This design was run with modified .lib files in place of the original ASAP7 PDK's. Gate delays, capacitances and power were changed (see the excerpt below), so these are not the results of the original ASAP7. The PDK's .lef, .gds and wire RC files are unchanged.

==> src/rtl/johnson_decoder_pkg.sv <==
// Shared types and helpers for Johnson-code checking and decoding.
package johnson_pkg;
  localparam int JC_WIDTH = 4;                 // Johnson register width
  localparam int JC_LEN   = 2 * JC_WIDTH;      // sequence length
  localparam int JC_IDX_W = $clog2(JC_LEN);    // step index width

  typedef enum logic [1:0] {IDLE, ACQUIRE, LOCKED} jd_state_t;

  typedef struct packed {
    logic                legal;
    logic [JC_IDX_W-1:0] index;
  } jc_dec_t;

  // Successor codeword: shift right, feeding the inverted LSB into the MSB.
  function automatic logic [JC_WIDTH-1:0] jc_next(input logic [JC_WIDTH-1:0] c);
    return {~c[0], c[JC_WIDTH-1:1]};
  endfunction

  // Legal words have a single run of ones anchored at the MSB (MSB=1) or at
  // the LSB (MSB=0, all-zeros included). Index follows from the popcount.
  function automatic jc_dec_t jc_decode(input logic [JC_WIDTH-1:0] c);
    jc_dec_t r;
    logic    seen0;
    int      ones;
    r.legal = 1'b1;
    seen0   = 1'b0;
    ones    = 0;
    for (int i = 0; i < JC_WIDTH; i++) begin
      // walk away from the anchored end; a one after a zero breaks the run
      int b;
      b = c[JC_WIDTH-1] ? (JC_WIDTH - 1 - i) : i;
      if (!c[b]) seen0 = 1'b1;
      else if (seen0) r.legal = 1'b0;
      if (c[i]) ones++;
    end
    if (c[JC_WIDTH-1]) r.index = JC_IDX_W'(ones);
    else               r.index = JC_IDX_W'((JC_LEN - ones) % JC_LEN);
    return r;
  endfunction
endpackage

==> src/rtl/johnson_decoder_if.sv <==
// Johnson-code sample bus: codeword in, decode/status out.
interface johnson_decoder_if;
  import johnson_pkg::*;
  logic [JC_WIDTH-1:0] code_in;
  logic                code_valid;
  logic [JC_IDX_W-1:0] index_out;
  logic                index_valid;
  logic                illegal;
  logic                skip;
  logic                locked;
  logic [7:0]          err_count;

  modport master (output code_in, code_valid,
                  input  index_out, index_valid, illegal, skip, locked, err_count);
  modport slave  (input  code_in, code_valid,
                  output index_out, index_valid, illegal, skip, locked, err_count);
endinterface

==> src/rtl/johnson_decoder_code_lut.sv <==
// Combinational Johnson codeword legality check and binary decode.
module johnson_code_lut
  import johnson_pkg::*;
(
  input  logic [JC_WIDTH-1:0] code,
  output logic                legal,
  output logic [JC_IDX_W-1:0] index
);
  jc_dec_t dec;

  // thin wrapper so other checkers can share the same decode
  always_comb begin
    dec   = jc_decode(code);
    legal = dec.legal;
    index = dec.index;
  end
endmodule

==> src/rtl/johnson_decoder.sv <==
// Samples Johnson codewords, decodes them, and tracks lock to the sequence.
module johnson_decoder
  import johnson_pkg::*;
#(
  parameter int WIDTH    = JC_WIDTH,
  parameter int LOCK_LEN = 2,            // 1..15
  localparam int IDX_W   = $clog2(2 * WIDTH)
) (
  input  logic               clk,
  input  logic               rst,
  johnson_decoder_if.slave   bus
);
  localparam int RUN_W = 4;

  jd_state_t        state_q, state_d;
  logic [WIDTH-1:0] prev_q, prev_d;
  logic [RUN_W-1:0] run_q, run_d;
  logic [IDX_W-1:0] index_q, index_d;
  logic             index_valid_q, index_valid_d;
  logic             illegal_q, illegal_d;
  logic             skip_q, skip_d;
  logic             locked_q, locked_d;
  logic [7:0]       err_q, err_d;
  logic             err_inc;

  logic             lut_legal;
  logic [IDX_W-1:0] lut_index;
  logic             is_next;

  johnson_code_lut u_lut (
    .code  (bus.code_in),
    .legal (lut_legal),
    .index (lut_index)
  );

  assign is_next = (bus.code_in == jc_next(prev_q));

  // Next-state, sample bookkeeping and output pulses
  always_comb begin
    state_d       = state_q;
    prev_d        = prev_q;
    run_d         = run_q;
    index_d       = index_q;
    index_valid_d = 1'b0;
    illegal_d     = 1'b0;
    skip_d        = 1'b0;
    err_inc       = 1'b0;
    if (bus.code_valid) begin
      if (!lut_legal) begin
        illegal_d = 1'b1;
        err_inc   = 1'b1;
        state_d   = IDLE;
        run_d     = '0;
      end else begin
        index_d       = lut_index;
        index_valid_d = 1'b1;
        prev_d        = bus.code_in;
        unique case (state_q)
          IDLE: begin
            state_d = ACQUIRE;
            run_d   = '0;
          end
          ACQUIRE: begin
            // a mismatch while acquiring just reseeds, no skip
            if (is_next) begin
              run_d = run_q + RUN_W'(1);
              if (run_d == RUN_W'(LOCK_LEN)) state_d = LOCKED;
            end else begin
              run_d = '0;
            end
          end
          LOCKED: begin
            if (!is_next) begin
              skip_d  = 1'b1;
              err_inc = 1'b1;
              state_d = ACQUIRE;
              run_d   = '0;
            end
          end
          default: begin
            state_d = IDLE;
            run_d   = '0;
          end
        endcase
      end
    end
    err_d    = (err_inc && err_q != 8'hFF) ? err_q + 8'd1 : err_q;
    // registered from next state so it moves with the matching pulse
    locked_d = (state_d == LOCKED);
  end

  // State and output registers, synchronous reset has priority over samples
  always_ff @(posedge clk) begin
    if (rst) begin
      state_q       <= IDLE;
      prev_q        <= '0;
      run_q         <= '0;
      index_q       <= '0;
      index_valid_q <= 1'b0;
      illegal_q     <= 1'b0;
      skip_q        <= 1'b0;
      locked_q      <= 1'b0;
      err_q         <= '0;
    end else begin
      state_q       <= state_d;
      prev_q        <= prev_d;
      run_q         <= run_d;
      index_q       <= index_d;
      index_valid_q <= index_valid_d;
      illegal_q     <= illegal_d;
      skip_q        <= skip_d;
      locked_q      <= locked_d;
      err_q         <= err_d;
    end
  end

  assign bus.index_out   = index_q;
  assign bus.index_valid = index_valid_q;
  assign bus.illegal     = illegal_q;
  assign bus.skip        = skip_q;
  assign bus.locked      = locked_q;
  assign bus.err_count   = err_q;
endmodule
==> src/flat_wrapper.sv <==
// flat-port wrapper written by rule: the top's interface ports become plain ports
module johnson_decoder_flat import johnson_pkg::*;
#(
  parameter int WIDTH    = JC_WIDTH,
  parameter int LOCK_LEN = 2,                    
  localparam int IDX_W   = $clog2(2 * WIDTH)
)
  (clk, rst, bus_code_in, bus_code_valid, bus_index_out, bus_index_valid, bus_illegal, bus_skip, bus_locked, bus_err_count);
  johnson_decoder_if bus_i ();
  input  logic clk;
  input  logic rst;
  input wire logic [$bits(bus_i.code_in)-1:0] bus_code_in;
  input wire logic [$bits(bus_i.code_valid)-1:0] bus_code_valid;
  output wire logic [$bits(bus_i.index_out)-1:0] bus_index_out;
  output wire logic [$bits(bus_i.index_valid)-1:0] bus_index_valid;
  output wire logic [$bits(bus_i.illegal)-1:0] bus_illegal;
  output wire logic [$bits(bus_i.skip)-1:0] bus_skip;
  output wire logic [$bits(bus_i.locked)-1:0] bus_locked;
  output wire logic [$bits(bus_i.err_count)-1:0] bus_err_count;
  assign bus_i.code_in = bus_code_in;
  assign bus_i.code_valid = bus_code_valid;
  assign bus_index_out = bus_i.index_out;
  assign bus_index_valid = bus_i.index_valid;
  assign bus_illegal = bus_i.illegal;
  assign bus_skip = bus_i.skip;
  assign bus_locked = bus_i.locked;
  assign bus_err_count = bus_i.err_count;
  johnson_decoder #(.WIDTH(WIDTH), .LOCK_LEN(LOCK_LEN)) u_core (.clk(clk), .rst(rst), .bus(bus_i));
endmodule
==> config.mk <==
export PLATFORM = asap7
export DESIGN_NAME = johnson_decoder_flat
export DESIGN_NICKNAME = d
export VERILOG_FILES = /design/src/rtl/johnson_decoder_pkg.sv /design/src/rtl/johnson_decoder_if.sv /design/src/rtl/johnson_decoder_code_lut.sv /design/src/rtl/johnson_decoder.sv /design/src/flat_wrapper.sv
export SDC_FILE = /design/constraint.sdc
export NUM_CORES = 1
export LEC_CHECK = 0
export BUFFER_PORTS_ARGS = -buffer_cell BUFx2_ASAP7_75t_R
export CAP_MARGIN = 5
export CORE_MARGIN = 3
export CORE_UTILIZATION = 55
export CORNER = TC
export DETAILED_ROUTE_END_ITERATION = 12
export PLACE_DENSITY = 0.78
export SYNTH_ARGS = -nofsm -noshare
export SYNTH_HDL_FRONTEND = slang
export SYNTH_HIERARCHICAL = 1
export SYNTH_MINIMUM_KEEP_SIZE = 0
export SYNTH_SLANG_ARGS = --single-unit
export TC_NLDM_LIB_FILES = /design/modified/asap7sc7p5t_AO_RVT_TT_nldm_211120.lib /design/modified/asap7sc7p5t_INVBUF_RVT_TT_nldm_220122.lib /design/modified/asap7sc7p5t_OA_RVT_TT_nldm_211120.lib /design/modified/asap7sc7p5t_SIMPLE_RVT_TT_nldm_211120.lib /design/modified/asap7sc7p5t_SEQ_RVT_TT_nldm_220123.lib
==> constraint.sdc <==
# times in ps, capacitances in fF
create_clock -name clk -period 700 [get_ports clk]
set_input_delay 140 -clock clk [delete_from_list [all_inputs] [get_ports clk]]
set_output_delay 140 -clock clk [all_outputs]
set_load 5 [all_outputs]
==> asap7_excerpts/config.mk <==
# Some lines of asap7/config.mk
# A value set with ?= is a default, which the design's own settings replace.
export DONT_USE_CELLS          = *x1p*_ASAP7* *xp*_ASAP7*
export DONT_USE_CELLS          += SDF* ICG*
export PLACE_DENSITY ?= 0.60
export MIN_ROUTING_LAYER       ?= M2
export MIN_CLK_ROUTING_LAYER   ?= M4
export MAX_ROUTING_LAYER       ?= M7
==> asap7_excerpts/tech.lef <==
# Some lines of asap7/lef/asap7_tech_1x_201209.lef
LAYER M1
  TYPE ROUTING ;
  DIRECTION VERTICAL ;
  PITCH 0.036 ;
  WIDTH 0.018 ;
END M1
LAYER M2
  TYPE ROUTING ;
  DIRECTION HORIZONTAL ;
  WIDTH 0.018 ;
  PITCH 0.045 0.036 ;
END M2
LAYER M3
  TYPE ROUTING ;
  DIRECTION VERTICAL ;
  PITCH 0.036 ;
  WIDTH 0.018 ;
END M3
LAYER M4
  TYPE ROUTING ;
  DIRECTION HORIZONTAL ;
  PITCH 0.048 ;
  WIDTH 0.024 ;
END M4
LAYER M5
  TYPE ROUTING ;
  DIRECTION VERTICAL ;
  PITCH 0.048 ;
  WIDTH 0.024 ;
END M5
LAYER M6
  TYPE ROUTING ;
  DIRECTION HORIZONTAL ;
  PITCH 0.064 ;
  WIDTH 0.032 ;
END M6
LAYER M7
  TYPE ROUTING ;
  DIRECTION VERTICAL ;
  PITCH 0.064 ;
  WIDTH 0.032 ;
  TYPE ROUTING ;
  DIRECTION VERTICAL ;
END M7
# Some lines of asap7/lef/asap7sc7p5t_28_R_1x_220121a.lef
SITE asap7sc7p5t
  CLASS CORE ;
  SIZE 0.054 BY 0.270 ;
END asap7sc7p5t
==> asap7_excerpts/setRC.tcl <==
# Some lines of asap7/setRC.tcl
# kohm/um and fF/um, for estimates until the routed wires are extracted.
set_layer_rc -layer M2 -resistance 4.62311E-02 -capacitance 1.84542E-01
set_layer_rc -layer M3 -resistance 3.63251E-02 -capacitance 1.53955E-01
set_layer_rc -layer M4 -resistance 2.03083E-02 -capacitance 1.89434E-01
set_layer_rc -layer M5 -resistance 1.93005E-02 -capacitance 1.71593E-01
set_layer_rc -layer M6 -resistance 1.18619E-02 -capacitance 1.76146E-01
set_layer_rc -layer M7 -resistance 1.25311E-02 -capacitance 1.47030E-01
set_wire_rc -signal -resistance 3.23151E-02 -capacitance 1.73323E-01
set_wire_rc -clock -resistance 5.13971E-02 -capacitance 1.44549E-01
==> asap7_excerpts/modified/cells.lib <==
/* Modified .lib (not the original ASAP7 values) */
/* Excerpt of the modified library that the flow read. It holds, for a selection of cell families,
   the type with the most total area after synthesis of run 1. It also covers part of the worst
   setup path after layout of run 1. Some of that path's arcs have their delay table, with only the
   index points near the path's slews and loads. Where several tables fit an arc's edges, the
   slowest sets its delay; tables that set no delay on this path are left out. Further tables are
   examples, with their first few index points only. Units and nominal conditions, the same in each
   file, are given once. Everything else is left out. */
/* /design/modified/asap7sc7p5t_AO_RVT_TT_nldm_211120.lib (modified) */
library (asap7sc7p5t_AO_RVT_TT_nldm_211120) {
  delay_model : table_lookup;
  capacitive_load_unit (1,ff);
  leakage_power_unit : "1pW";
  time_unit : "1ps";
  voltage_unit : "1V";
  input_threshold_pct_fall : 50;
  input_threshold_pct_rise : 50;
  nom_voltage : 0.7;
  output_threshold_pct_fall : 50;
  output_threshold_pct_rise : 50;
  slew_lower_threshold_pct_fall : 10;
  slew_lower_threshold_pct_rise : 10;
  slew_upper_threshold_pct_fall : 90;
  slew_upper_threshold_pct_rise : 90;
  lu_table_template (delay_template_7x7_x1) {
    variable_1 : input_net_transition;
    variable_2 : total_output_net_capacitance;
  }
  cell (AOI21x1_ASAP7_75t_R) {
    area : 0.11664;
    leakage_power () {
      value : 69.8275;
    }
    pin (Y) {
      direction : output;
      function : "(!A1 * !B) + (!A2 * !B)";
      timing () {
        related_pin : "B";
        timing_sense : negative_unate;
        timing_type : combinational;
        when : "(A1 * !A2)";
        cell_rise (delay_template_7x7_x1) {
          index_1 ("20, 40");
          index_2 ("1.44, 2.88, 5.76");
          values ( \
            "30.8277, 40.539, 59.8916", \
            "40.0628, 51.7495, 71.3895" \
          );
        }
      }
    }
    pin (A1) {
      direction : input;
      capacitance : 1.44628;
    }
    pin (A2) {
      direction : input;
      capacitance : 1.25228;
    }
    pin (B) {
      direction : input;
      capacitance : 1.47468;
    }
  }
}
/* /design/modified/asap7sc7p5t_INVBUF_RVT_TT_nldm_220122.lib (modified) */
library (asap7sc7p5t_INVBUF_RVT_TT_nldm_211120) {
  lu_table_template (delay_template_7x7_x1) {
    variable_1 : input_net_transition;
    variable_2 : total_output_net_capacitance;
  }
  power_lut_template (power_template_7x7_x1) {
    variable_1 : input_transition_time;
    variable_2 : total_output_net_capacitance;
  }
  cell (BUFx2_ASAP7_75t_R) {
    area : 0.0729;
    leakage_power () {
      value : 113.234;
    }
    pin (Y) {
      direction : output;
      function : "A";
      timing () {
        related_pin : "A";
        timing_sense : positive_unate;
        timing_type : combinational;
        cell_rise (delay_template_7x7_x1) {
          index_1 ("5, 10");
          index_2 ("2.88, 5.76, 11.52, 23.04");
          values ( \
            "36.0707, 46.713, 67.0875, 107.312", \
            "39.113, 49.9504, 70.2036, 110.384" \
          );
        }
      }
    }
    pin (A) {
      direction : input;
      capacitance : 0.68922;
    }
  }
  cell (INVx1_ASAP7_75t_R) {
    area : 0.04374;
    leakage_power () {
      value : 30.6953;
    }
    pin (Y) {
      direction : output;
      function : "!A";
      timing () {
        related_pin : "A";
        timing_sense : negative_unate;
        timing_type : combinational;
        cell_fall (delay_template_7x7_x1) {
          index_1 ("40, 80");
          index_2 ("2.88, 5.76, 11.52");
          values ( \
            "27.779, 39.6054, 60.6301", \
            "37.5122, 53.271, 76.8809" \
          );
        }
      }
      internal_power () {
        related_pin : "A";
        rise_power (power_template_7x7_x1) {
          index_1 ("5, 10, 20");
          index_2 ("0.72, 1.44");
          values ( \
            "0.0996923, 0.102301", \
            "0.0953143, 0.0977752", \
            "0.0937793, 0.0953348" \
          );
        }
      }
    }
    pin (A) {
      direction : input;
      capacitance : 0.843102;
    }
  }
}
/* /design/modified/asap7sc7p5t_OA_RVT_TT_nldm_211120.lib (modified) */
library (asap7sc7p5t_OA_RVT_TT_nldm_211120) {
  lu_table_template (delay_template_7x7_x1) {
    variable_1 : input_net_transition;
    variable_2 : total_output_net_capacitance;
  }
  power_lut_template (power_template_7x7_x1) {
    variable_1 : input_transition_time;
    variable_2 : total_output_net_capacitance;
  }
  cell (OA211x2_ASAP7_75t_R) {
    area : 0.11664;
    leakage_power () {
      value : 148.939;
    }
    pin (Y) {
      direction : output;
      function : "(A1 * B * C) + (A2 * B * C)";
      timing () {
        related_pin : "B";
        timing_sense : positive_unate;
        timing_type : combinational;
        when : "(A1 * A2 * C)";
        cell_fall (delay_template_7x7_x1) {
          index_1 ("20, 40");
          index_2 ("1.44, 2.88, 5.76");
          values ( \
            "60.6051, 66.6801, 76.3947", \
            "72.069, 78.0637, 87.8551" \
          );
        }
      }
      internal_power () {
        related_pin : "C";
        when : "(!A1 * A2 * B)";
        rise_power (power_template_7x7_x1) {
          index_1 ("5, 10");
          index_2 ("1.44, 2.88, 5.76");
          values ( \
            "0.20617, 0.212942, 0.221594", \
            "0.20401, 0.210935, 0.220182" \
          );
        }
      }
    }
    pin (A1) {
      direction : input;
      capacitance : 0.571068;
    }
    pin (A2) {
      direction : input;
      capacitance : 0.604782;
    }
    pin (B) {
      direction : input;
      capacitance : 0.46076;
    }
    pin (C) {
      direction : input;
      capacitance : 0.473211;
    }
  }
}
/* /design/modified/asap7sc7p5t_SIMPLE_RVT_TT_nldm_211120.lib (modified) */
library (asap7sc7p5t_SIMPLE_RVT_TT_nldm_211120) {
  lu_table_template (delay_template_7x7_x1) {
    variable_1 : input_net_transition;
    variable_2 : total_output_net_capacitance;
  }
  cell (AND3x1_ASAP7_75t_R) {
    area : 0.08748;
    leakage_power () {
      value : 68.5168;
    }
    pin (Y) {
      direction : output;
      function : "(A * B * C)";
      timing () {
        related_pin : "A";
        timing_sense : positive_unate;
        timing_type : combinational;
        cell_rise (delay_template_7x7_x1) {
          index_1 ("5, 10");
          index_2 ("0.72, 1.44, 2.88");
          values ( \
            "22.7793, 26.713, 33.4404", \
            "24.127, 28.1098, 34.7599" \
          );
        }
      }
    }
    pin (A) {
      direction : input;
      capacitance : 0.807964;
    }
    pin (B) {
      direction : input;
      capacitance : 0.757631;
    }
    pin (C) {
      direction : input;
      capacitance : 0.756637;
    }
  }
  cell (NAND2x1_ASAP7_75t_R) {
    area : 0.08748;
    leakage_power () {
      value : 84.849;
    }
    pin (Y) {
      direction : output;
      function : "(!A) + (!B)";
    }
    pin (A) {
      direction : input;
      capacitance : 1.18822;
    }
    pin (B) {
      direction : input;
      capacitance : 1.1884;
    }
  }
  cell (NAND2x2_ASAP7_75t_R) {
    area : 0.1458;
    pin (Y) {
      direction : output;
      function : "(!A) + (!B)";
      timing () {
        related_pin : "B";
        timing_sense : negative_unate;
        timing_type : combinational;
        cell_fall (delay_template_7x7_x1) {
          index_1 ("40, 80, 160, 320");
          index_2 ("1.44, 2.88, 5.76");
          values ( \
            "14.7372, 19.2849, 26.3719", \
            "18.2919, 24.3664, 34.0478", \
            "22.0473, 30.3817, 43.7371", \
            "24.5238, 36.1941, 54.2294" \
          );
        }
      }
    }
    pin (A) {
      direction : input;
      capacitance : 2.30646;
    }
    pin (B) {
      direction : input;
      capacitance : 2.44742;
    }
  }
  cell (NOR2x1_ASAP7_75t_R) {
    area : 0.08748;
    leakage_power () {
      value : 44.3139;
    }
    pin (Y) {
      direction : output;
      function : "(!A * !B)";
      timing () {
        related_pin : "A";
        timing_sense : negative_unate;
        timing_type : combinational;
        cell_rise (delay_template_7x7_x1) {
          index_1 ("5, 10, 20");
          index_2 ("0.72, 1.44, 2.88");
          values ( \
            "12.4398, 16.2004, 23.6087", \
            "14.4552, 18.2454, 25.6922", \
            "17.655, 21.8725, 29.3593" \
          );
        }
      }
    }
    pin (A) {
      direction : input;
      capacitance : 1.31178;
    }
    pin (B) {
      direction : input;
      capacitance : 1.33251;
    }
  }
  cell (OR2x2_ASAP7_75t_R) {
    area : 0.08748;
    leakage_power () {
      value : 103.628;
    }
    pin (Y) {
      direction : output;
      function : "(A) + (B)";
    }
    pin (A) {
      direction : input;
      capacitance : 0.613128;
    }
    pin (B) {
      direction : input;
      capacitance : 0.630124;
    }
  }
  cell (OR4x1_ASAP7_75t_R) {
    area : 0.10206;
    pin (Y) {
      direction : output;
      function : "(A) + (B) + (C) + (D)";
      timing () {
        related_pin : "C";
        timing_sense : positive_unate;
        timing_type : combinational;
        cell_fall (delay_template_7x7_x1) {
          index_1 ("20, 40, 80");
          index_2 ("0.72, 1.44, 2.88");
          values ( \
            "60.5177, 66.8509, 77.0637", \
            "66.4981, 72.8109, 83.0071", \
            "75.8023, 82.3971, 92.9913" \
          );
        }
      }
    }
    pin (A) {
      direction : input;
      capacitance : 0.721372;
    }
    pin (B) {
      direction : input;
      capacitance : 0.667745;
    }
    pin (C) {
      direction : input;
      capacitance : 0.66281;
    }
    pin (D) {
      direction : input;
      capacitance : 0.686351;
    }
  }
  cell (OR5x2_ASAP7_75t_R) {
    area : 0.13122;
    pin (Y) {
      direction : output;
      function : "(A) + (B) + (C) + (D) + (E)";
      timing () {
        related_pin : "A";
        timing_sense : positive_unate;
        timing_type : combinational;
        cell_fall (delay_template_7x7_x1) {
          index_1 ("20, 40");
          index_2 ("1.44, 2.88, 5.76");
          values ( \
            "77.593, 85.673, 98.2686", \
            "85.205, 93.27, 105.872" \
          );
        }
      }
    }
    pin (A) {
      direction : input;
      capacitance : 0.625697;
    }
    pin (B) {
      direction : input;
      capacitance : 0.568068;
    }
    pin (C) {
      direction : input;
      capacitance : 0.565837;
    }
    pin (D) {
      direction : input;
      capacitance : 0.567674;
    }
    pin (E) {
      direction : input;
      capacitance : 0.612494;
    }
  }
  cell (XNOR2x2_ASAP7_75t_R) {
    area : 0.16038;
    leakage_power () {
      value : 210.518;
    }
    pin (Y) {
      direction : output;
      function : "(A * B) + (!A * !B)";
      timing () {
        related_pin : "A";
        timing_sense : positive_unate;
        timing_type : combinational;
        when : "B";
        cell_rise (delay_template_7x7_x1) {
          index_1 ("5, 10, 20");
          index_2 ("1.44, 2.88");
          values ( \
            "35.3037, 41.2617", \
            "37.1651, 43.1223", \
            "40.7894, 46.7269" \
          );
        }
      }
    }
    pin (A) {
      direction : input;
      capacitance : 1.41035;
    }
    pin (B) {
      direction : input;
      capacitance : 1.3635;
    }
  }
}
/* /design/modified/asap7sc7p5t_SEQ_RVT_TT_nldm_220123.lib (modified) */
library (asap7sc7p5t_SEQ_RVT_TT_nldm_220123) {
  lu_table_template (delay_template_7x7) {
    variable_1 : input_net_transition;
    variable_2 : total_output_net_capacitance;
  }
  power_lut_template (passive_power_template_7x1) {
    variable_1 : input_transition_time;
  }
  cell (DFFHQNx1_ASAP7_75t_R) {
    area : 0.2916;
    leakage_power () {
      value : 259.603;
    }
    pin (QN) {
      direction : output;
      function : "IQN";
      timing () {
        related_pin : "CLK";
        timing_sense : non_unate;
        timing_type : rising_edge;
        cell_rise (delay_template_7x7) {
          index_1 ("5, 10, 20");
          index_2 ("0.72, 1.44, 2.88");
          values ( \
            "49.6987, 54.864, 63.2766", \
            "51.528, 56.6991, 65.1135", \
            "54.9818, 60.1544, 68.5678" \
          );
        }
      }
    }
    pin (CLK) {
      direction : input;
      capacitance : 0.569683;
      internal_power () {
        when : "(!D * !QN)";
        fall_power (passive_power_template_7x1) {
          index_1 ("5, 10, 20");
          values ( \
            "0.413163, 0.410692, 0.406444" \
          );
        }
      }
    }
    pin (D) {
      direction : input;
      capacitance : 0.670586;
    }
    ff (IQN,IQNN) {
      clocked_on : "CLK";
      next_state : "!D";
    }
  }
}
# results with the modified .lib
* Yosys cells after proc, flatten, opt, wreduce, memory -nomap -nowiden
Index checks and enable logic that the tools add are counted.
** Word-level totals
- Output and inout port bits :: 15
- Word-level logic and storage cells :: 81
- Input port bits :: 7
- Register bits :: 25
** Cells by class
- Equal/unequal tests :: 7
- Add/sub/neg operators :: 6
- $lt $le $gt $ge :: 4
- Muxes and demuxes :: 46
- Bitwise operators :: 3
- Reductions and logical operators :: 6
** Operator list (number)
- 32-bit by 4-bit < comparator with 1-bit output, second input constant :: 1
- 1-bit 2-to-1 mux :: 24
- 2-bit 2-to-1 mux :: 9
- 3-bit 2-to-1 mux :: 4
- 4-bit 2-to-1 mux :: 3
- 2-bit by 3-bit < comparator with 1-bit output, second input constant :: 3
- 8-bit by 1-bit adder with 8-bit output, second input constant :: 1
- 1-bit binary-select mux with 2-bit select :: 4
- 8-bit inequality test, second input constant :: 1
- 4-bit one-hot mux with 2 select lines :: 1
- 3-bit by 2-bit adder with 3-bit output, second input constant :: 2
- 2-bit one-hot mux with 3 select lines :: 1
- 4-bit by 1-bit adder with 4-bit output, second input constant :: 1
- 2-bit == test, second input constant :: 2
- 4-bit by 2-bit == test with 1-bit output, second input constant :: 1
- 4-bit == test :: 1
- 2-bit AND reduction :: 2
- 3-bit inequality test, second input constant :: 1
- 1-bit inverter :: 3
- 3-bit OR reduction :: 1
- 1-bit by 3-bit subtractor with 3-bit output, first input constant :: 1
- 1-bit by 1-bit adder with 2-bit output, second input constant :: 1
- 2-bit by 1-bit == test with 1-bit output, second input constant :: 1
- 2-bit logical NOT :: 1
- other kinds (2) :: 2

* Longest topological paths before layout
Gate-level depths: netlist of run 1.
- Depth in word-level cells :: 13
- Depth in mapped cells :: 10
- Mapped depth without buffers :: 8

* Hierarchy
The synthesis of run 1 kept the hierarchy.
** By module, submodules not included
- johnson_decoder :: sequential area each 7.290 um^2, area an instance 17.875 um^2, times used 1, cells an instance 138
- johnson_code_lut :: sequential area each 0.000 um^2, area an instance 1.648 um^2, times used 1, cells an instance 14

* Worst setup path before layout of run 1
Ideal clock, no wire load.
- Path type :: input to register
- Start point :: input port bus_code_in[2]
- End point :: register u_core.err_q[4] (netlist: u_core/bus.err_count[4])
- Cell stages on the path :: 10
- Arrival time :: 551.7 ps
- Setup slack :: 129.5 ps
- Path buffers :: 2
- Cell sequence :: BUFx6f NAND2x2 OA211x2 AOI21x1 INVx1 OR5x2 AND4x2 BUFx12f AO21x2 AOI21x1
** On the way
- Longest elaborated chain between the ends :: 12
- Elaborated cells on any way between the ends :: 27
** RTL lines
- start, declared :: RTL line flat_wrapper.sv:12 : input wire logic [$bits(bus_i.code_in)-1:0] bus_code_in;
- 1-bit binary-select mux with 2-bit select :: RTL line johnson_decoder_pkg.sv:32 : if (!c[b]) seen0 = 1'b1;
- 1-bit 2-to-1 mux (not written as such) (2 in a row) :: RTL line johnson_decoder_pkg.sv:32
- 1-bit 2-to-1 mux, on equally long branches :: RTL line johnson_decoder_pkg.sv:33, johnson_decoder_pkg.sv:32
- 1-bit 2-to-1 mux :: RTL line johnson_decoder_pkg.sv:32
- 1-bit 2-to-1 mux :: RTL line johnson_decoder_pkg.sv:33 : else if (seen0) r.legal = 1'b0;
- 1-bit 2-to-1 mux :: RTL line johnson_decoder_pkg.sv:32
- 1-bit 2-to-1 mux :: RTL line johnson_decoder_pkg.sv:33
- 1-bit 2-to-1 mux (*) :: RTL line johnson_decoder_pkg.sv:32
- named net u_core.lut_legal :: RTL line johnson_decoder.sv:26 : logic lut_legal;
- 1-bit 2-to-1 mux (*) :: RTL line johnson_decoder.sv:49 : if (!lut_legal) begin
- 1-bit 2-to-1 mux (*) :: RTL line johnson_decoder.sv:48 : if (bus.code_valid) begin
- 1-bit logical AND (*) :: RTL line johnson_decoder.sv:87 : err_d = (err_inc && err_q != 8'hFF) ? err_q + 8'd1 : err_q;
- end signal, assigned :: RTL line johnson_decoder.sv:113 : err_q <= err_d;
- end, declared :: RTL line johnson_decoder.sv:23 : logic [7:0] err_q, err_d;
The timed path passes the listed nets; every way through them passes the cells marked *. The select of a mux whose other input is x is not followed.
A chain may end at the register's enable or synchronous reset.

* Worst setup path after layout of run 1
- Start point :: input port bus_code_in[2]
- End point :: register u_core.run_q[2]
** On the way
- Longest elaborated chain between the ends :: 11
- Elaborated cells on any way between the ends :: 27
** RTL lines
- 1-bit binary-select mux with 2-bit select :: RTL line johnson_decoder_pkg.sv:32
- 1-bit 2-to-1 mux (not written as such) (2 in a row) :: RTL line johnson_decoder_pkg.sv:32
- 1-bit 2-to-1 mux, on equally long branches :: RTL line johnson_decoder_pkg.sv:33, johnson_decoder_pkg.sv:32
- 1-bit 2-to-1 mux :: RTL line johnson_decoder_pkg.sv:32
- 1-bit 2-to-1 mux :: RTL line johnson_decoder_pkg.sv:33
- 1-bit 2-to-1 mux :: RTL line johnson_decoder_pkg.sv:32
- 1-bit 2-to-1 mux :: RTL line johnson_decoder_pkg.sv:33
- 1-bit 2-to-1 mux (*) :: RTL line johnson_decoder_pkg.sv:32
- named net u_core.lut_legal :: RTL line johnson_decoder.sv:26
- 3-bit inequality test (no source line)
- 2-bit AND reduction (no source line)
- end signal, assigned :: RTL line johnson_decoder.sv:107 : run_q <= run_d;
- end, declared :: RTL line johnson_decoder.sv:17 : logic [RUN_W-1:0] run_q, run_d;
Marked as above.

* The excerpt's cells in the synthesized netlist of run 1
** Instances and area
- DFFHQNx1 :: number 25, total area 7.290 um^2
- INVx1 :: number 25, total area 1.094 um^2
- OA211x2 :: number 9, total area 1.050 um^2
- NOR2x1 :: number 10, total area 0.875 um^2
- AND3x1 :: number 9, total area 0.787 um^2
- NAND2x1 :: number 9, total area 0.787 um^2
- AOI21x1 :: number 6, total area 0.700 um^2
- XNOR2x2 :: number 4, total area 0.642 um^2
- OR2x2 :: number 4, total area 0.350 um^2
- OR4x1 :: number 3, total area 0.306 um^2
- BUFx2 :: number 4, total area 0.292 um^2
- NAND2x2 :: number 1, total area 0.146 um^2
- OR5x2 :: number 1, total area 0.131 um^2
- other types (20) :: number 42, total area 5.074 um^2
- total :: number 152, total area 19.523 um^2

* Slew, load and delay along the final worst setup path of run 1
Loads are pin plus wire capacitance. Wire resistance can move a delay away from a plain table lookup.
** Launch
- Path type :: input to register
- Arrival at the input port :: 140.0 ps
** Arcs
- BUFx2 :: timing arc A->Y, edges rise->rise, input wire delay 0.1 ps, input slew 0.2 ps, fanout 8, load 11.14 fF, cell delay 61.6 ps
- NAND2x2 :: timing arc B->Y, edges rise->fall, input wire delay 2.3 ps, input slew 97.0 ps, fanout 3, load 2.25 fF, cell delay 22.7 ps
- OA211x2 :: timing arc B->Y, edges fall->fall, input wire delay 0.1 ps, input slew 29.5 ps, fanout 1, load 1.50 fF, cell delay 66.3 ps
- AOI21x1 :: timing arc B->Y, edges fall->rise, input wire delay 0.1 ps, input slew 23.9 ps, fanout 2, load 2.12 fF, cell delay 37.3 ps
- INVx1 :: timing arc A->Y, edges rise->fall, input wire delay 0.2 ps, input slew 54.7 ps, fanout 4, load 3.32 fF, cell delay 33.3 ps
- OR5x2 :: timing arc A->Y, edges fall->fall, input wire delay 0.2 ps, input slew 39.4 ps, fanout 4, load 4.16 fF, cell delay 98.4 ps
- OR4x1 :: timing arc C->Y, edges fall->fall, input wire delay 0.6 ps, input slew 48.5 ps, fanout 1, load 1.44 fF, cell delay 74.7 ps
- AOI21x1 :: timing arc A2->Y, edges fall->rise, input wire delay 0.2 ps, input slew 31.6 ps, fanout 1, load 0.89 fF, cell delay 29.2 ps
- OA21x2 :: timing arc A1->Y, edges rise->rise, input wire delay 0.1 ps, input slew 39.6 ps, fanout 1, load 0.75 fF, cell delay 44.6 ps
** At the end point
- Arrival time :: 612.0 ps
- Data required time :: 781.3 ps
- Setup slack :: 169.3 ps

# results with the modified .lib
==> run_results.csv, run 1 <==
group,metric,value,unit
synthesis,synth_area_per_cell,0.1284,um2
synthesis,dominantRegCellSynth,"DFFHQNx1",
sta,timing.setup.tns,0,ps
synthesis,synth_nets,159,
status,status,"finished clean",
synthesis,synth_largest_area_cell,"DFFHQNx1",
placed_design,dp.cells,208,
hold_path,worst_hold_path_type,"in2reg",
clock_tree,clockBufferDepth,2,
run,maxCapViolCount,0,
worst_setup_path,cp-startpoint,"bus_code_in[2]",
power_and_ir_drop,power.ir.vdd_worst,2.422,mV
global_route,globalRouteOverflowTotal,0,
synthesis,postSynthCellCount,152,
clock_tree,cts_buffers,3,
detailed_routing,detail_route.first_pass.iterations,3,
synthesis,synth.area.top_cells,"DFFHQNx1, INVx1, OA211x2",
cells_and_area,flow.area_growth_from_synthesis,11.57,%
global_route,first_global_vias,1247,
detailed_routing,ant_nets,0,
detailed_routing,routed_via_density,6.325,
cells_and_area,drive_gt1_share,37.65,%
sta,slew_headroom,47.49,%
clock_tree,cts_max_level,1,
global_route,first_pass_grt_wire_length,566,um
clock_tree,post_cts.resized_instances,0,
detailed_routing,dr.first_iter.drc_count,26,
placed_design,io_buffers,21,
placed_design,routabilityCongestion,0.4649,
cells_and_area,num_antenna_cells,0,
clock_tree,cts.repair_timing.setup_buffer_count,0,
sta,hold_fails_final_rpt,0,
sta,worst-slew-pin-transition,168.0,ps
clock_tree,cts.hold.buffers_added,0,
sta,max_freq,1884,MHz
worst_setup_path,path_class,"in2reg",
clock_tree,clock_tree_root,"BUFx2",
sta,final_worst_path_period_need,530.7,ps
detailed_routing,wl_per_cell,1.660,um
power_and_ir_drop,power_density,3348,mW/mm2
synthesis,async_flop_share,0,%
detailed_routing,drcViolationCount,0,
sta,final.period_utilization,75.82,%
worst_setup_path,reg2reg_setup_slack,289,ps
synthesis,synth_largest_type_area_fraction,37.34,%
global_route,groute.usage.overall,3.042,%
die,placeableCoreArea,33.37,um2
clock_tree,clock_latency_at_the_later_pin_of_the_worst_skew_pair,98,ps
power_and_ir_drop,power.static_leakage,16.06,nW
die,die_area,143.0,um2
synthesis,synth-seq-area-share,37.34,%
sta,rsz0062_at_grt,"false",
detailed_routing,routed_wl,352,um
worst_setup_path,critical_path_peak_fanout,8,
clock_tree,cts_tree,"done",
die,initial_utilization,58.50,%
worst_setup_path,setup.worst_path.end,"u_core/run_q[2]",
worst_setup_path,timing.critical_path.required,781,ps
power_and_ir_drop,total_power,0.00007294,W
sta,worst_clock_skew,9.245,ps
die,fp-row-count,21,
worst_setup_path,r2r_start,"u_core/bus.err_count[0]",
worst_setup_path,cp-end-kind,"register",
sta,report.final.slew_viol_count,0,
worst_setup_path,start_kind,"input pin",
worst_setup_path,worst_r2r_endpoint,"u_core/bus.err_count[4]",
die,io-pin-count,22,
global_route,grt_max_degree,21,
detailed_routing,vias,1341,
worst_setup_path,worstPathArrival,612,ps
die,die_width,11.96,um
clock_tree,clkSinkCount,25,
sta,setup_viol,0,
cells_and_area,num-nets-final,178,
clock_tree,clk_pin_slew,82,ps
die,fp.dieH,11.96,um
synthesis,post_synth_most_frequent_cells,"DFFHQNx1, INVx1, NOR2x1, OA21x2",
cells_and_area,final-instance-count-excl-fill,212,
placed_design,dpl.hpwl,285.2,um
synthesis,synth_warn,34,
worst_setup_path,worstRegToRegCells,5,
synthesis,yosysUniqueCellTypes,33,
synthesis,number_of_flip_flops_and_latches_in_the_synthesized_netlist,25,
synthesis,syn_area,19.52,um2
==> sequential cells by signal, summed over array words and instances, names as in the netlist <==
| register | flops |
|---|---|
| u_core/state_q | 2 |
| u_core/prev_q | 4 |
| u_core/bus.locked | 1 |
| u_core/bus.err_count | 8 |
| u_core/bus.index_valid | 1 |
| u_core/bus.illegal | 1 |
| u_core/bus.skip | 1 |
| u_core/run_q | 4 |
| u_core/bus.index_out | 3 |
==> worst max-delay path: stages <==
cell and delay (ps):
BUFx2 62, NAND2x2 23, OA211x2 66, AOI21x1 37
INVx1 33, OR5x2 98, OR4x1 75, AOI21x1 29
OA21x2 45
==> layout by cell type (no fill, tap or decap), types with 2 or more instances in the layout <==
| cell type | count |
|---|---|
| AND3x1 | 9 |
| OR5x1 | 2 |
| INVx1 | 25 |
| AND2x2 | 4 |
| DFFHQNx1 | 25 |
| NOR2x1 | 10 |
| XNOR2x2 | 4 |
| XOR2x2 | 2 |
| AND4x1 | 2 |
| OA21x2 | 10 |
| OR2x2 | 4 |
| XNOR2x1 | 2 |
| NAND2x1 | 9 |
| AOI21x1 | 6 |
| AO21x1 | 7 |
| BUFx2 | 25 |
| OR4x1 | 3 |
| OA211x2 | 9 |
==> cell families (layout without fill, tap and decap cells) <==
logic type,count (synthesis),count (layout),share of synthesized area [%]
simple gates,50,50,25.32
xor+xnor,8,8,6.721
buf+inv,32,50,9.634
compound gates,37,37,20.99
flops,25,25,37.34
==> stage by stage <==
step / util, % / setup WS [ps] / hold WS (ps) / cell area [um2]
floorplan: - / 129.5 / 78.68 / 19.52
global placement: 64.39 / 79.78 / 82.83 / 21.49
detailed placement: 64.39 / 69.08 / 84.05 / 21.49
CTS: 65.27 / 173.0 / 77.16 / 21.78
global route: 65.27 / 162.0 / 74.03 / 21.78
finish: 65.27 / 169.3 / 78.83 / 21.78
==> area by class of cell <==
class                      instances  area, um2
tap                               42      1.225
inverter                          25      1.094
clock buffer                       4     0.2916
sequential                        25      7.290
timing repair buffer              21      1.531
fill                             183      11.59
multi-input combinational         95      10.35
==> worst min path at each step <==
| stage | startpoint | endpoint | slack (ps) | cells after the start |
|---|---|---|---|---|
| 2_1_floorplan | u_core/bus.err_count[6] | u_core/bus.err_count[6] | 79 | 1 |
| 3_3_place_gp | u_core/bus.err_count[4] | u_core/bus.err_count[4] | 83 | 1 |
| 3_5_place_dp | u_core/bus.err_count[4] | u_core/bus.err_count[4] | 84 | 1 |
| 4_1_cts | rst | u_core/state_q[0] | 77 | 2 |
| 5_1_grt | rst | u_core/state_q[0] | 74 | 2 |
| 6_report | rst | u_core/state_q[0] | 79 | 2 |
==> metal layers <==
metal | vias up | routed length, um | global-route usage, %
M1 | 543 | - | -
M2 | 717 | 138 | 6.355
M3 | 65 | 169 | 6.326
M4 | 16 | 28 | 1.142
M5 | 0 | 16 | 0.8698
M6 | 0 | 0 | 0
M7 | - | 0 | 0
==> where the power goes <==
part	switching [W]	total [W]	internal (W)
Clock	0.0000144	0.0000219	0.00000753
Sequential	0.00000176	0.0000336	0.0000319
Combinational	0.00000997	0.0000174	0.00000742
Power figures use the tool's default switching activity.
==> run 2: changes to the inputs <==
==> constraint.sdc (replaced) <==
# times in ps, capacitances in fF
create_clock -name clk -period 516 [get_ports clk]
set_input_delay 103.2 -clock clk [delete_from_list [all_inputs] [get_ports clk]]
set_output_delay 103.2 -clock clk [all_outputs]
set_load 5 [all_outputs]
# results with the modified .lib
==> run_results.csv, run 2 (synthesized netlist as in run 1, its figures left out) <==
group,metric,value,unit
status,status,"finished clean",
detailed_routing,vias,1373,
run,maxCapViolCount,0,
clock_tree,clkSinkCount,25,
hold_path,worst_hold_path_type,"in2reg",
worst_setup_path,worstPathArrival,538,ps
worst_setup_path,path_class,"in2reg",
cells_and_area,final-instance-count-excl-fill,224,
cells_and_area,drive_gt1_share,41.76,%
worst_setup_path,path_delay_family,"compound AO/OA/AOI/OAI gates",
worst_setup_path,crit_buf_inv,2,
detailed_routing,routed_wl,365,um
cells_and_area,flow.area_growth_from_synthesis,17.25,%
die,placeableCoreArea,33.37,um2
detailed_routing,wl_per_cell,1.629,um
power_and_ir_drop,switchingPower,0.00003600,W
cells_and_area,num-nets-final,190,
detailed_routing,detail_route.first_pass.iterations,2,
die,fp-row-count,21,
worst_setup_path,critPathSlowestCell,"OR5x2",
global_route,first_global_vias,1327,
global_route,first_pass_grt_wire_length,603,um
worst_setup_path,cp-end-kind,"register",
power_and_ir_drop,p_int,0.00006608,W
worst_setup_path,start_kind,"input pin",
sta,hold_fails_final_rpt,0,
clock_tree,clockBufferDepth,2,
die,fp.dieH,11.96,um
power_and_ir_drop,total_power,0.0001021,W
sta,worst_path_setup_slack_after_routing,56.06,ps
clock_tree,cts.repair_timing.setup_buffer_count,0,
clock_tree,clock_tree_root,"BUFx2",
sta,setup_viol,0,
global_route,groute.usage.overall,3.189,%
clock_tree,cts_tree,"done",
worst_setup_path,most_frequent_cell_on_the_critical_path,"AOI21x1",
worst_setup_path,timing.critical_path.required,594,ps
sta,worst-slew-pin-transition,169.6,ps
placed_design,io_buffers,21,
placed_design,dpl.hpwl,304.9,um
placed_design,place_worst_setup_slack,-44.40,ps
worst_setup_path,critical_path_peak_fanout,10,
power_and_ir_drop,power.ir.vdd_worst,3.444,mV
clock_tree,cts.hold.buffers_added,0,
die,initial_utilization,58.50,%
cells_and_area,num_antenna_cells,0,
cells_and_area,layout_common_cells,"BUFx2, INVx1, DFFHQNx1, BUFx3",
sta,final_worst_path_period_need,459.9,ps
clock_tree,clock_latency_at_the_later_pin_of_the_worst_skew_pair,97,ps
worst_setup_path,max_stage_delay,94,ps
placed_design,routabilityCongestion,0.4763,
sta,report.final.slew_viol_count,0,
sta,fin_worst_hold_slack,44.44,ps
cells_and_area,fin_util,68.59,%
power_and_ir_drop,power_density,4460,mW/mm2
power_and_ir_drop,power.share.switching,35.26,%
power_and_ir_drop,pwr-share-seq,44.7,%
clock_tree,cts_buffers,3,
global_route,grt_max_degree,21,
sta,final.period_utilization,89.14,%
detailed_routing,ant_nets,0,
die,die_area,143.0,um2
die,io-pin-count,22,
global_route,globalRouteOverflowTotal,0,
detailed_routing,routed_via_density,6.129,
placed_design,dp.cells,220,
sta,max_freq,2174,MHz
sta,rsz0062_at_grt,"false",
cells_and_area,largest_register_ffs,8,
power_and_ir_drop,power.static_leakage,17.25,nW
clock_tree,clk_pin_slew,81,ps
cells_and_area,fillCellCount,178,
detailed_routing,dr.first_iter.drc_count,32,
power_and_ir_drop,p_comb_share,26.3,%
detailed_routing,drcViolationCount,0,
worst_setup_path,cp_cell_sequence,"BUFx2 -> NAND2x2 -> OA211x2 -> AOI21x1 -> INVx1 -> OR5x2 -> AND4x2 -> AO21x2 -> AOI21x1",
power_and_ir_drop,p_clk_share,29.0,%
clock_tree,post_cts.resized_instances,0,
clock_tree,cts_max_level,1,
sta,slew_headroom,46.98,%
sta,worst_clock_skew,10.59,ps
die,die_width,11.96,um
==> run 2: cell count changes in the layout (fill, tap and decap cells not counted) <==
cell    change
BUFx3      +11
BUFx6f      +1
==> run 2: metal layers <==
| metal | part of all wire [%] | track usage (%) | wire length [um] |
|---|---|---|---|
| M2 | 38 | 6.698 | 139 |
| M3 | 50 | 6.846 | 182 |
| M4 | 6.6 | 0.8852 | 24 |
| M5 | 4.9 | 0.8988 | 18 |
| M6 | 0 | 0 | 0 |
| M7 | 0 | 0 | 0 |
==> run 2: worst paths after layout <==
| check | start | depth (start not counted) | slack [ps] | endpoint |
|---|---|---|---|---|
| setup reg to reg | u_core/bus.err_count[0] | 5 | 105 | u_core/bus.err_count[4] |
| setup / recovery | bus_code_in[2] | 9 | 56 | u_core/bus.err_count[4] |
| hold / removal | rst | 2 | 44 | u_core/state_q[0] |
| hold reg to reg | u_core/bus.err_count[6] | 1 | 82 | u_core/bus.err_count[6] |
==> run 2: power groups by stage <==
stage / Sequential, W / Combinational (W) / Clock [W]
2_1_floorplan: 0.0000467 / 0.0000215 / 0
3_3_place_gp: 0.0000472 / 0.0000266 / 0
3_5_place_dp: 0.0000473 / 0.0000269 / 0
4_1_cts: 0.0000456 / 0.0000270 / 0.0000298
5_1_grt: 0.0000458 / 0.0000280 / 0.0000312
6_report: 0.0000456 / 0.0000269 / 0.0000296
==> run 2: final cells by class <==
| cell class | count | area [um2] | share of cell area [%] |
|---|---|---|---|
| Clock buffer | 4 | 0.2916 | 1.274 |
| Inverter | 25 | 1.094 | 4.777 |
| Tap cell | 42 | 1.225 | 5.350 |
| Timing Repair Buffer | 33 | 2.639 | 11.53 |
| Sequential cell | 25 | 7.290 | 31.85 |
| Multi-Input combinational cell | 95 | 10.35 | 45.22 |
==> run 2: through the flow <==
step | area [um2] | setup TNS, ps
after floorplan | 19.64 | -27.97
after global placement | 22.60 | -273.1
after detailed placement | 22.60 | -344.7
after CTS | 22.89 | 0
after global routing | 22.89 | 0
final | 22.89 | 0
==> run 2: worst reg2reg max path: stages (launching register included) <==
cell,delay (ps)
DFFHQNx1,90
OR4x1,86
OR5x1,86
AND4x2,47
AO21x2,65
AOI21x1,27
==> run 3: changes to the inputs <==
--- a/config.mk
+++ b/config.mk
@@ -7,11 +7,13 @@
 export LEC_CHECK = 0
 export BUFFER_PORTS_ARGS = -buffer_cell BUFx2_ASAP7_75t_R
 export CAP_MARGIN = 5
+export CELL_PAD_IN_SITES_DETAIL_PLACEMENT = 1
+export CELL_PAD_IN_SITES_GLOBAL_PLACEMENT = 1
 export CORE_MARGIN = 3
-export CORE_UTILIZATION = 55
+export CORE_UTILIZATION = 30
 export CORNER = TC
 export DETAILED_ROUTE_END_ITERATION = 12
-export PLACE_DENSITY = 0.78
+export PLACE_DENSITY_LB_ADDON = 0.1
 export SYNTH_ARGS = -nofsm -noshare
 export SYNTH_HDL_FRONTEND = slang
 export SYNTH_HIERARCHICAL = 1
# results with the modified .lib
==> run_results.csv, run 3 (synthesized netlist as in run 1, its figures left out) <==
group,metric,value,unit
worst_setup_path,worst_r2r_endpoint,"u_core/run_q[2]",
worst_setup_path,reg2reg_setup_slack,106,ps
worst_setup_path,worstPathArrival,534,ps
power_and_ir_drop,p_clk_share,29.5,%
clock_tree,clkSinkCount,25,
worst_setup_path,timing.critical_path.required,597,ps
detailed_routing,route.m4.wl,34,um
detailed_routing,ant_nets,0,
detailed_routing,routed_via_density,5.672,
worst_setup_path,r2r_start,"u_core/prev_q[1]",
placed_design,placedInstanceArea,23.01,um2
sta,setup_viol,0,
cells_and_area,final_area,23.30,um2
placed_design,dpl.hpwl,338.9,um
worst_setup_path,cp-end-kind,"register",
die,die_area,197.9,um2
global_route,first_global_vias,1397,
die,initial_utilization,32.31,%
die,io-pin-count,22,
worst_setup_path,critical_path_peak_fanout,6,
global_route,first_pass_grt_wire_length,674,um
power_and_ir_drop,total_power,0.0001029,W
sta,hold_fails_final_rpt,0,
sta,worst_path_setup_slack_after_routing,63.00,ps
detailed_routing,routed-wl-m3,201,um
die,fp-row-count,28,
die,fp.dieH,14.07,um
placed_design,io_buffers,21,
detailed_routing,routed_wl,418,um
cells_and_area,flow.area_growth_from_synthesis,19.34,%
power_and_ir_drop,power.static_leakage,17.22,nW
clock_tree,cts_max_level,1,
die,die_width,14.07,um
power_and_ir_drop,power_density,4416,mW/mm2
sta,final_worst_path_period_need,453.0,ps
cells_and_area,layout_common_cells,"BUFx2, INVx1, DFFHQNx1, BUFx3",
placed_design,place_worst_setup_slack,-42.40,ps
sta,rsz0062_at_grt,"false",
worst_setup_path,critPathSlowestCell,"OR5x2",
detailed_routing,dr.first_iter.drc_count,23,
cells_and_area,num_antenna_cells,0,
global_route,grt_max_degree,21,
status,status,"finished clean",
power_and_ir_drop,power.share.switching,35.80,%
hold_path,hp-start,"rst",
clock_tree,cts.hold.buffers_added,0,
clock_tree,cts_tree,"done",
worst_setup_path,path_class,"in2reg",
sta,worst-slew-pin-transition,167.8,ps
worst_setup_path,cp_cell_sequence,"BUFx2 -> NAND2x2 -> OA211x2 -> AOI21x1 -> INVx1 -> OR5x2 -> OR4x1 -> AOI21x1 -> OA21x2",
power_and_ir_drop,p_comb_share,26.1,%
clock_tree,clock_latency_at_the_later_pin_of_the_worst_skew_pair,101,ps
clock_tree,cts.repair_timing.setup_buffer_count,0,
hold_path,worst_hold_path_type,"in2reg",
sta,worst_clock_skew,10.96,ps
detailed_routing,wl_per_cell,1.756,um
hold_path,min_path_cells,2,
hold_path,timing.hold.worst_endpoint,"u_core/state_q[0]",
power_and_ir_drop,power.ir.vdd_worst,0.9864,mV
power_and_ir_drop,switchingPower,0.00003683,W
clock_tree,clock_tree_root,"BUFx2",
die,placeableCoreArea,60.42,um2
sta,max_freq,2208,MHz
clock_tree,clockBufferDepth,2,
power_and_ir_drop,pwr-share-seq,44.4,%
worst_setup_path,crit_buf_inv,2,
detailed_routing,vias,1350,
clock_tree,cts_buffers,3,
run,maxCapViolCount,0,
detailed_routing,detail_route.first_pass.iterations,2,
cells_and_area,drive_gt1_share,41.76,%
power_and_ir_drop,p_int,0.00006604,W
cells_and_area,largest_register_ffs,8,
placed_design,routabilityCongestion,0.5226,
worst_setup_path,start_kind,"input pin",
sta,slew_headroom,47.55,%
global_route,groute.usage.overall,2.639,%
cells_and_area,num-nets-final,190,
worst_setup_path,most_frequent_cell_on_the_critical_path,"AOI21x1",
detailed_routing,drcViolationCount,0,
global_route,globalRouteOverflowTotal,0,
worst_setup_path,path_delay_family,"simple AND/OR/NAND/NOR gates",
clock_tree,clk_pin_slew,83,ps
sta,report.final.slew_viol_count,0,
worst_setup_path,worstRegToRegCells,5,
worst_setup_path,max_stage_delay,93,ps
sta,final.period_utilization,87.79,%
clock_tree,post_cts.resized_instances,0,
detailed_routing,routed_m2_length,161,um
## run 3: power groups by stage
| stage | clock, W | sequential (W) | combinational, W |
|---|---|---|---|
| after CTS | 0.0000310 | 0.0000457 | 0.0000273 |
| after detailed placement | 0 | 0.0000474 | 0.0000272 |
| after floorplan | 0 | 0.0000467 | 0.0000215 |
| after global routing | 0.0000329 | 0.0000460 | 0.0000282 |
| final | 0.0000303 | 0.0000457 | 0.0000269 |
| after global placement | 0 | 0.0000473 | 0.0000270 |
## run 3: final cells by class
cell class / instances / area [um2]
flip-flops and latches: 25 / 7.290
fillers: 394 / 37.12
multi-input cells: 95 / 10.35
inverters: 25 / 1.094
repair buffers: 33 / 2.639
clock buffers: 4 / 0.2916
well taps: 56 / 1.633
## run 3: how the worst max path moves through the flow
stage,endpoint,from,cells past startpoint
finish,u_core/run_q[2],bus_code_in[2],9
global route,u_core/run_q[2],bus_code_in[2],9
CTS,u_core/run_q[2],bus_code_in[2],9
detailed placement,u_core/run_q[2],bus_code_in[2],9
global placement,u_core/run_q[2],bus_code_in[2],9
floorplan,u_core/bus.err_count[4],bus_code_in[2],10
## run 3: per-layer routing
metal	part of all wire, %	up-vias	GRT usage [%]
M2	39	732	4.714
M7	0	-	0
M3	48	33	5.380
M1	-	565	-
M4	8.1	20	1.703
M5	5.0	0	1.078
M6	0	0	0
## run 3: stage by stage
| step | TNS [ps] | utilization [%] | hold WS (ps) | std cells |
|---|---|---|---|---|
| after floorplan | -27.97 | - | 78.68 | 152 |
| after global placement | -250.5 | 38.08 | 83.68 | 234 |
| after detailed placement | -328.2 | 38.08 | 83.31 | 234 |
| after CTS | 0 | 38.56 | 39.74 | 238 |
| after global routing | 0 | 38.56 | 37.03 | 238 |
| final | 0 | 38.56 | 40.24 | 238 |
